**src/rtl/fetch_stage.sv**
```systemverilog
// Instruction fetch stage: PC register, next-PC select and the IF/ID pipeline register.
// Optional macro FETCH_PERF_EN adds saturating fetch/flush performance counters.
module fetch_stage #(
  parameter logic [15:0] RESET_VECTOR = 16'h0000,
  parameter logic [15:0] NOP_INSTR    = 16'h0000
) (
  input  logic        clk,
  input  logic        reset,
  input  logic [1:0]  PCSrc,
  input  logic [15:0] JumpTarget,
  input  logic [15:0] BranchTarget,
  input  logic [15:0] ReturnAddr,
  input  logic        stall,
  input  logic        halt,
  output logic [15:0] imem_addr,
  input  logic [15:0] imem_data,
  output logic [15:0] ifid_instr,
  output logic [15:0] ifid_pc_plus1,
  output logic        ifid_valid,
  output logic [15:0] pc
`ifdef FETCH_PERF_EN
  ,
  output logic [15:0] fetch_count,
  output logic [15:0] flush_count
`endif
);

  localparam logic [1:0] BOOT = 2'd0;
  localparam logic [1:0] RUN  = 2'd1;
  localparam logic [1:0] HALT = 2'd2;

  logic [1:0]  state;
  logic [15:0] pc_plus1;
  logic        advance;
  logic        fetch_event;
  logic        flush_event;

  assign imem_addr = pc;
  assign pc_plus1  = pc + 16'd1;

  // halt outranks stall, which in turn outranks any redirect request
  assign advance     = (state == RUN) && !halt && !stall;
  assign fetch_event = advance && (PCSrc == 2'b00);
  assign flush_event = advance && (PCSrc != 2'b00);

  always_ff @(posedge clk or posedge reset) begin
    if (reset) begin
      state         <= BOOT;
      pc            <= RESET_VECTOR;
      ifid_instr    <= NOP_INSTR;
      ifid_pc_plus1 <= 16'h0000;
      ifid_valid    <= 1'b0;
    end else begin
      case (state)
        BOOT: begin
          ifid_instr    <= NOP_INSTR;
          ifid_pc_plus1 <= 16'h0000;
          ifid_valid    <= 1'b0;
          state         <= RUN;
        end
        RUN: begin
          if (halt) begin
            ifid_instr    <= NOP_INSTR;
            ifid_pc_plus1 <= 16'h0000;
            ifid_valid    <= 1'b0;
            state         <= HALT;
          end else if (!stall) begin
            if (PCSrc == 2'b00) begin
              pc            <= pc_plus1;
              ifid_instr    <= imem_data;
              ifid_pc_plus1 <= pc_plus1;
              ifid_valid    <= 1'b1;
            end else begin
              case (PCSrc)
                2'b01:   pc <= JumpTarget;
                2'b10:   pc <= BranchTarget;
                default: pc <= ReturnAddr;
              endcase
              ifid_instr    <= NOP_INSTR;
              ifid_pc_plus1 <= 16'h0000;
              ifid_valid    <= 1'b0;
            end
          end
        end
        HALT: begin
          ifid_instr    <= NOP_INSTR;
          ifid_pc_plus1 <= 16'h0000;
          ifid_valid    <= 1'b0;
        end
        default: begin
          ifid_instr    <= NOP_INSTR;
          ifid_pc_plus1 <= 16'h0000;
          ifid_valid    <= 1'b0;
          state         <= BOOT;
        end
      endcase
    end
  end

`ifdef FETCH_PERF_EN
  // Counters stick at all-ones rather than wrapping
  always_ff @(posedge clk or posedge reset) begin
    if (reset) begin
      fetch_count <= 16'h0000;
      flush_count <= 16'h0000;
    end else begin
      if (fetch_event && (fetch_count != 16'hFFFF))
        fetch_count <= fetch_count + 16'd1;
      if (flush_event && (flush_count != 16'hFFFF))
        flush_count <= flush_count + 16'd1;
    end
  end
`else
  logic unused_events;
  assign unused_events = fetch_event ^ flush_event;
`endif

endmodule

```
**config.mk**
```make
export PLATFORM = ihp-sg13g2
export DESIGN_NAME = fetch_stage
export DESIGN_NICKNAME = d
export VERILOG_FILES = /design/src/rtl/fetch_stage.sv
export SDC_FILE = /design/constraint.sdc
export NUM_CORES = 1
export LEC_CHECK = 0
export BUFFER_PORTS_ARGS = -buffer_cell sg13g2_buf_4
export CAP_MARGIN = 20
export CORE_ASPECT_RATIO = 0.8
export CORE_UTILIZATION = 50
export CTS_BUF_LIST = sg13g2_buf_16
export DETAILED_ROUTE_END_ITERATION = 8
export GPL_ROUTABILITY_DRIVEN = 1
export PLACE_DENSITY = 0.82
export SETUP_SLACK_MARGIN = 0.3
export SLEW_MARGIN = 20
export SYNTH_ARGS = -nofsm -noshare
export SYNTH_HDL_FRONTEND = slang
export SYNTH_SLANG_ARGS = --single-unit
```
**constraint.sdc**
```tcl
create_clock -name clk -period 1.5 [get_ports clk]
set_input_delay 0.3 -clock clk [delete_from_list [all_inputs] [get_ports clk]]
set_output_delay 0.3 -clock clk [all_outputs]
set_load 0.05 [all_outputs]
```
======== Word level (Yosys, flattened, before mapping) ========
Cells that the tools add are included.
Widths: inputs -> output; s select.
storage, ports and cells
  input bits .............................. 70
  logic and storage cells ................. 35
  bits in registers ....................... 51
  output and inout bits ................... 65
operators by class
  eq/ne operators ......................... 6
  mux-type cells .......................... 16
  add/subtract/negate cells ............... 1
  reduce and logical (&&, ||, !) cells .... 4
  bitwise logic cells ..................... 3
operator list
  kind                   number
  $mux 16                9
  $pmux 16 s2            1
  $add 16x1->16 const B  1
  $pmux 2 s3             1
  $eq 2x1->1 const B     2
  $eq 2x2->1 const B     2
  $logic_not 2->1        2
  $mux 1                 4
  $ne 3x3->1 const B     1
  $not 1->1              3
  $reduce_and 3->1       1
  $mux 2                 1
  $ne 2x2->1 const B     1
  $reduce_and 2->1       1

======== Longest topological paths before layout ========
Gate-level depths: netlist of the first run.
  depth after elaboration ................. 5
  depth in mapped cells ................... 6
  gate-level depth less buffers ........... 4

======== Least setup slack after synthesis of the first run ========
OpenSTA, ideal clock, no wires.
  path type ............................... register to register
  start point ............................. register pc[0], in the netlist imem_addr[0]
  end point ............................... register pc[13], in the netlist imem_addr[13]
  clock period less this slack ............ 1.280 ns
  arrival ................................. 1.148 ns
  library setup time ...................... 0.132 ns
  stages on the path, launching flop included .. 7
  slack ................................... 0.220 ns
  data required time ...................... 1.368 ns
  buffers on the path ..................... 2
  cells stage by stage .................... dfrbpq_1 -> buf_8 -> nand4_1 -> buf_2 -> nor4_2 -> mux4_1 -> a22oi_1
on the way
  longest elaborated chain between the ends .. 2
ends and longest elaborated chain
  element                 line  source
  start, declared         20    output logic [15:0] pc
  start signal, assigned  69    pc <= pc_plus1;
  start signal, assigned  75    2'b01: pc <= JumpTarget;
  start signal, assigned  76    2'b10: pc <= BranchTarget;
  $add 16x1->16           39    assign pc_plus1 = pc + 16'd1;
  $mux 16                 68    if (PCSrc == 2'b00) begin
Every way passes these cells.
A chain may end at the register's enable or synchronous reset.

======== Final worst setup path of the first run ========
  start point ............................. register pc[11], in the netlist imem_addr[11]
  end point ............................... register pc[14], in the netlist imem_addr[14]
The elaborated chain is that of the path after synthesis.

==> impl_results.md, run 1 <==
- Chip Width: 151 um
- WHS Path Cells: 1
- Dominant cell type by area after synthesis: dfrbpq_1
- Worst Path Max Fanout: 7
- Vias in the first global route: 3049
- Worst Tran Pin Value: 0.326 ns
- Crit path DAT: 1.20 ns
- DR pass1 iterations: 5
- Routed length on Metal3: 6.48 mm
- Synthesis warning total: 1
- Total GRT Usage: approximately 9.9%
- Final setup TNS: 0 ns
- Finished Core Util: about three quarters
- Worst path bufs/invs: 1
- Syn Inst Count: 347
- RR Endpoint: imem_addr[14]$_DFFE_PP0P_
- Die area: 19300 um^2
- RSZ-0062 raised after global routing: false
- Clk sink count: 51
- Status: finished clean
- Leak: ~230 nW
- CP max stage delay: about 0.26 ns
- Routed WL per cell: 28.3 um
- Hold_sp: state[1]$_DFFE_PP0P_
- CTS root buffer: buf_16
- DP Worst Slack: 0.219 ns
- DP HPWL: 11.5 mm
- Setup slack after layout: 0.316 ns
- Min cycle time layout: 1.18 ns
- Worst Skew: 0.00255 ns
- Fin cells: 517
- FMAX: around 0.84 GHz
- R2r worst-path depth: 5
- Yosys reg bits: 51
- Io pins: 135
- Drt drc: 0
- Slew Limit Fails: 0
- Worst-Skew Late Latency: ~0.16 ns
- Die Ht: 128 um
- PD cells: 763 nW/um^2
- Power Total: 6.15 mW
- DP Cell Count: 486
- Max-slew headroom: 87.0%
- Cell area after layout: ~8100 um^2
- First-pass GRT wire length: 21.3 mm
- Critical path, cell by cell: nand4_1 -> nor4_2 -> buf_2 -> o21ai_1 -> a221oi_1
- VDD IR max: about 14 mV
- Routed vias: a little over 3000
- Initial core utilization: 51.4%
- Crit share post-route: between 70% and 80%
- Routed WL: 14.6 mm
- Metal4 routed WL: 843 um
- Worst reg-to-reg setup slack: 0.32 ns
- Synth Net Count: 417
- Vias per std cell: 6.02
- CTS clk-pin slew, worst paths: approximately 0.020 ns
- Slowest CP cell: nand4_1
- Gpl congestion: 0.574
- Port Buffers: approximately 130
- Number of cell rows: 24
- Sequential share of the synthesized area: 46.4%
- Placeable Area: 10500 um^2
- DRT iter0 DRCs: approximately 210
- TritonCTS clock tree: done
- Unique masters post-synth: 31
- Worst hold path class: register to register
- Layout cell share with drive strength beyond 1: 34.2%
- WHS: 0.282 ns
- Post-DP Area: about 7400 um^2
- Crit path launch type: register
- # diodes: 0
- Delay-heaviest family, CP: simple AND/OR/NAND/NOR gates
- Max-fanout violation count: 0
- Fin. Hold Viols: 0
- Cell Area, Synth: 5390 um^2
- DRT Metal2 WL: 7.27 mm
- Area grow syn2layout: 49.5%
- Antenna violations before repair: 0
- Nets: 583
- Gr ovfl total: 0
- Tap cell count: 0
- Worst hold endpoint: state[0]$_DFFE_PP0P_
- Synthesized area per cell: around 16 um^2
- Longest Clk Path Bufs: 2
- Critical path type: register to register
- Largest net degree at the start of global routing: 9
- TritonCTS buffer count: 9
- Top area cells in the synthesized netlist: dfrbpq_1 46%, o21ai_1 7.4%, nand2_1 6.6%, mux4_1 4.2%, inv_1 3.8%
- Antenna Nets Post-Route: 0
- CP Capture Type: register
- Max-cap violations: 0
- Finish-stage setup viols: 0
- Req. time, crit path: 1.52 ns
- H-tree lvl count: 3
- Post-synth top area share: around 46%
- Worst R2R Start: imem_addr[11]$_DFFE_PP0P_
per-layer routing:
layer / track usage [%] / up-vias / share of wire, %
Metal1: - / 1545 / -
Metal2: 24.3 / 1425 / 50
Metal3: 16.0 / 139 / 44
Metal4: 0.288 / 4 / 5.8
Metal5: 0 / - / 0.082
cell type report:
cell class	instances	area [um^2]
fillers	419	2440
multi-input cells	222	2420
repair buffers	191	2470
clock buffers	9	408
clock inverters	6	32.7
inverters	38	209
flip-flops and latches	51	2510
state kept, by name (all words and copies together) (netlist names):
signal / count
state: 2
ifid_pc_plus1: 16
imem_addr: 16
ifid_instr: 16
ifid_valid: 1
Yosys cell counts, drive strengths merged:
cell type / count
a21o: 4
o21ai: 44
nand3b: 3
a221oi: 1
nor3: 6
inv: 38
and2: 1
buf: 36
nand3: 16
nor2b: 2
nor2: 10
and3: 2
xor2: 3
mux4: 6
dfrbpq: 51
nand4: 8
a21oi: 10
a22oi: 7
nand2b: 15
mux2: 7
nor4: 8
or3: 2
nand2: 50
xnor2: 11
or2: 1
and4: 5
logic make-up after synthesis:
logic type      synth area share [%]
simple gates                    22.4
buf+inv                         9.22
compound gates                  11.7
flops                           46.4
xor+xnor                        3.77
mux                             6.60
power breakdown:
| part | internal, mW | switching [mW] |
|---|---|---|
| sequential | 2.21 | 0.254 |
| clock | 0.884 | 0.412 |
| combinational | 0.936 | 1.45 |
what timing repair did:
item | in CTS | in global routing
hold buffers | 0 | 0
setup buffers | 2 | 14
gates resized for setup | 2 | 11
endpoints found under the setup margin | 13 | 38
pin swaps | 2 | 7
cell usage in the layout (no fill, tap or decap), types with 4 or more instances in the layout:
cell type / count
a21oi_1: 10
nand2b_1: 14
nor2_1: 10
dfrbpq_1: 42
nand2_1: 48
o21ai_1: 44
a22oi_1: 7
buf_4: 137
nand3_1: 16
mux4_1: 6
mux2_1: 7
buf_1: 44
buf_2: 5
nor4_2: 5
xnor2_1: 11
nand4_1: 8
buf_16: 9
dfrbpq_2: 9
inv_1: 43
a21o_1: 4
and4_1: 5
buf_8: 5
how the worst max path moves through the flow:
stage                                    from  slack (ns)                        end  cells after the start
finish              imem_addr[11]$_DFFE_PP0P_        0.32  imem_addr[14]$_DFFE_PP0P_                      5
global route         imem_addr[3]$_DFFE_PP0P_        0.25  imem_addr[14]$_DFFE_PP0P_                      6
CTS                  imem_addr[2]$_DFFE_PP0P_        0.30  imem_addr[13]$_DFFE_PP0P_                      5
detailed placement                       halt        0.22   imem_addr[8]$_DFFE_PP0P_                      6
global placement                         halt        0.26  imem_addr[13]$_DFFE_PP0P_                      6
floorplan            imem_addr[5]$_DFFE_PP0P_        0.31  imem_addr[13]$_DFFE_PP0P_                      4
worst reg2reg max path: cells and delay by family (launching register included):
family	cells	stage delay [ns]
buffers and inverters	1	0.15
AOI/OAI and AO/OA	2	0.22
DFF	1	0.23
and+or+nand+nor	2	0.44
Power figures use the tool's default switching activity.
==> inputs of run 2 (changes only) <==
--- a/config.mk
+++ b/config.mk
@@ -8,11 +8,11 @@
 export BUFFER_PORTS_ARGS = -buffer_cell sg13g2_buf_4
 export CAP_MARGIN = 20
 export CORE_ASPECT_RATIO = 0.8
-export CORE_UTILIZATION = 50
+export CORE_UTILIZATION = 45
 export CTS_BUF_LIST = sg13g2_buf_16
 export DETAILED_ROUTE_END_ITERATION = 8
 export GPL_ROUTABILITY_DRIVEN = 1
-export PLACE_DENSITY = 0.82
+export PLACE_DENSITY = 0.78
 export SETUP_SLACK_MARGIN = 0.3
 export SLEW_MARGIN = 20
 export SYNTH_ARGS = -nofsm -noshare
==> constraint.sdc (replaced) <==
create_clock -name clk -period 0.96 [get_ports clk]
set_input_delay 0.192 -clock clk [delete_from_list [all_inputs] [get_ports clk]]
set_output_delay 0.192 -clock clk [all_outputs]
set_load 0.05 [all_outputs]
==> impl_results.md, run 2 (same netlist as run 1, synthesis figures left out) <==
- Fin. Hold Viols: 0 (unchanged)
- VDD IR max: 25.6 mV (was 14.4 mV)
- H-tree lvl count: 3 (unchanged)
- Origin of the worst setup path: imem_addr[5]$_DFFE_PP0P_ (was imem_addr[11]$_DFFE_PP0P_)
- Routed WL: 25.1 mm (was 14.6 mm)
- Critical Path Stages: 4 (was 5)
- Vias per std cell: 6.94 (was 6.02)
- Max-fanout violation count: 0 (unchanged)
- CTS clk-pin slew, worst paths: 0.03 ns (was 0.02 ns)
- Max-slew headroom: 87.7% (was 87.0%)
- Largest net degree at the start of global routing: 9 (unchanged)
- Slowest CP cell: nor4_2 (was nand4_1)
- Finish-stage setup viols: 50 (was 0)
- DR pass1 iterations: 5 (unchanged)
- R2r worst-path depth: 4 (was 5)
- Crit path DAT: 1.32 ns (was 1.20 ns)
- Worst Skew: 0.00721 ns (was 0.00255 ns)
- Status: finished, violations left (was finished clean)
- Min cycle time layout: 1.32 ns (was 1.18 ns)
- Slew Limit Fails: 0 (unchanged)
- FMAX: 0.757 GHz (was 0.845 GHz)
- Tap cell count: 0 (unchanged)
- Delay-heaviest family, CP: simple AND/OR/NAND/NOR gates (unchanged)
- Die area: 20900 um^2 (was 19300 um^2)
- Worst Path Max Fanout: 5 (was 7)
- Gpl congestion: 0.571 (was 0.574)
- Worst hold path class: input pin to register (was register to register)
- Critical path type: register to register (unchanged)
- Worst R2R Start: imem_addr[5]$_DFFE_PP0P_ (was imem_addr[11]$_DFFE_PP0P_)
- Crit path launch type: register (unchanged)
- CTS root buffer: buf_16 (unchanged)
- Leading cell type in the layout, fill and taps excluded: buf_8 (was buf_4)
- Power Total: 13.2 mW (was 6.15 mW)
- Total GRT Usage: 13.1% (was 9.89%)
- Chip Width: 157 um (was 151 um)
- Critical path destination: imem_addr[12]$_DFFE_PP0P_ (was imem_addr[14]$_DFFE_PP0P_)
- RR Endpoint: imem_addr[12]$_DFFE_PP0P_ (was imem_addr[14]$_DFFE_PP0P_)
- Drt drc: 0 (unchanged)
- DP HPWL: 12.4 mm (was 11.5 mm)
- Placeable Area: 11500 um^2 (was 10500 um^2)
- # diodes: 0 (unchanged)
- Worst Tran Pin Value: 0.309 ns (was 0.326 ns)
- TritonCTS buffer count: 9 (unchanged)
- Port Buffers: 134 (unchanged)
- Worst path bufs/invs: 0 (was 1)
- DRT iter0 DRCs: 559 (was 211)
- Vias in the first global route: 3761 (was 3049)
- WHS: 0.204 ns (was 0.282 ns)
- Crit-path most repeated cell: nor4_2
- Routed vias: 4260 (was 3113)
- Initial core utilization: 46.8% (was 51.4%)
- Fill cells: 220 (was 419)
- Number of cell rows: 25 (was 24)
- Antenna violations before repair: 0 (unchanged)
- First-pass GRT wire length: 30.1 mm (was 21.3 mm)
- Die Ht: 133 um (was 128 um)
- Violated checks: negative setup slack
- Req. time, crit path: 0.96 ns (was 1.52 ns)
- CP max stage delay: 0.35 ns (was 0.26 ns)
- Max-cap violations: 0 (unchanged)
- Area grow syn2layout: 99.1% (was 49.5%)
- Leak: 224 nW (was 234 nW)
- Antenna Nets Post-Route: 0 (unchanged)
- CP Capture Type: register (unchanged)
- Crit share post-route: 138% (was 78.9%)
- Setup slack after layout: -0.361 ns (was 0.316 ns)
- Routed WL per cell: 40.9 um (was 28.3 um)
- Worst-Skew Late Latency: 0.17 ns (was 0.16 ns)
- RSZ-0062 raised after global routing: true (was false)
- Io pins: 135 (unchanged)
- Nets: 679 (was 583)
- Post-CTS Hold Buffers: 0 (unchanged)
- Gr ovfl total: 0 (unchanged)
- Worst reg-to-reg setup slack: -0.36 ns (was 0.32 ns)
- PD cells: 1230 nW/um^2 (was 763 nW/um^2)
- Critical path, cell by cell: nand4_1 -> nor4_2 -> nor3_2 -> nor4_2 (was nand4_1 -> nor4_2 -> buf_2 -> o21ai_1 -> a221oi_1)
- Layout cell share with drive strength beyond 1: 51.6% (was 34.2%)
- TritonCTS clock tree: done (unchanged)
- Commonest cells after routing, fill and taps aside: 96 x buf_8, 72 x buf_4, 71 x buf_1, 47 x dfrbpq_2 (was 137 x buf_4, 48 x nand2_1, 44 x o21ai_1, 44 x buf_1, 43 x inv_1)
- Clk sink count: 51 (unchanged)
- Longest Clk Path Bufs: 2 (unchanged)
[run 2: layout make-up]
cell class / count / area, um^2 / share of cell area [%]
Multi-Input combinational cell: 222 / 2570 / 24.0
Sequential cell: 51 / 2580 / 24.1
Clock buffer: 9 / 408 / 3.80
Clock inverter: 7 / 38.1 / 0.355
Timing Repair Buffer: 287 / 4910 / 45.8
Inverter: 38 / 212 / 1.98
[run 2: how the worst min path moves through the flow]
stage | startpoint | to | slack (ns) | cells after the start
after global routing | imem_data[4] | ifid_instr[4]$_DFFE_PP0P_ | 0.20 | 3
after CTS | imem_data[13] | ifid_instr[13]$_DFFE_PP0P_ | 0.19 | 3
after global placement | ifid_pc_plus1[5]$_DFFE_PP0P_ | ifid_pc_plus1[5]$_DFFE_PP0P_ | 0.27 | 2
after detailed placement | ifid_pc_plus1[10]$_DFFE_PP0P_ | ifid_pc_plus1[10]$_DFFE_PP0P_ | 0.28 | 2
final | imem_data[4] | ifid_instr[4]$_DFFE_PP0P_ | 0.20 | 3
after floorplan | state[1]$_DFFE_PP0P_ | state[0]$_DFFE_PP0P_ | 0.24 | 1
[run 2: per-layer routing]
| layer | vias up | global-route usage (%) | wire length, um |
|---|---|---|---|
| Metal1 | 1742 | - | - |
| Metal2 | 2110 | 33.8 | 11800 |
| Metal3 | 402 | 18.8 | 10200 |
| Metal4 | 6 | 1.40 | 3100 |
| Metal5 | - | 0 | 12 |
[run 2: power by group]
group / switching [mW] / total (mW) / internal, mW
Clock: 0.728 / 2.11 / 1.39
Sequential: 0.355 / 3.85 / 3.49
Combinational: 3.46 / 7.26 / 3.80
[run 2: timing repair]
item / 4_1_cts / 5_1_grt
resized for setup: 159 / 75
setup endpoints to repair: 114 / 107
pin swaps: 27 / 37
setup buffers: 27 / 43
gates cloned: 0 / 0
[run 2: through the flow]
stage	TNS (ns)	instances	instance area, um^2	setup slack, ns	utilization [%]
global placement	-0.315	528	7950	-0.0634	69.0
global route	-11.24	614	10700	-0.399	93.1
finish	-9.96	614	10700	-0.361	93.1
detailed placement	-1.13	528	7950	-0.141	69.0
floorplan	-2.46	347	5570	-0.163	-
CTS	-1.81	571	9760	-0.123	84.7
[run 2: worst register-to-register path, stage delays in order, from the launching register on]
cell,delay [ns]
dfrbpq_2,0.23
nand4_1,0.26
nor4_2,0.35
nor3_2,0.09
nor4_2,0.22
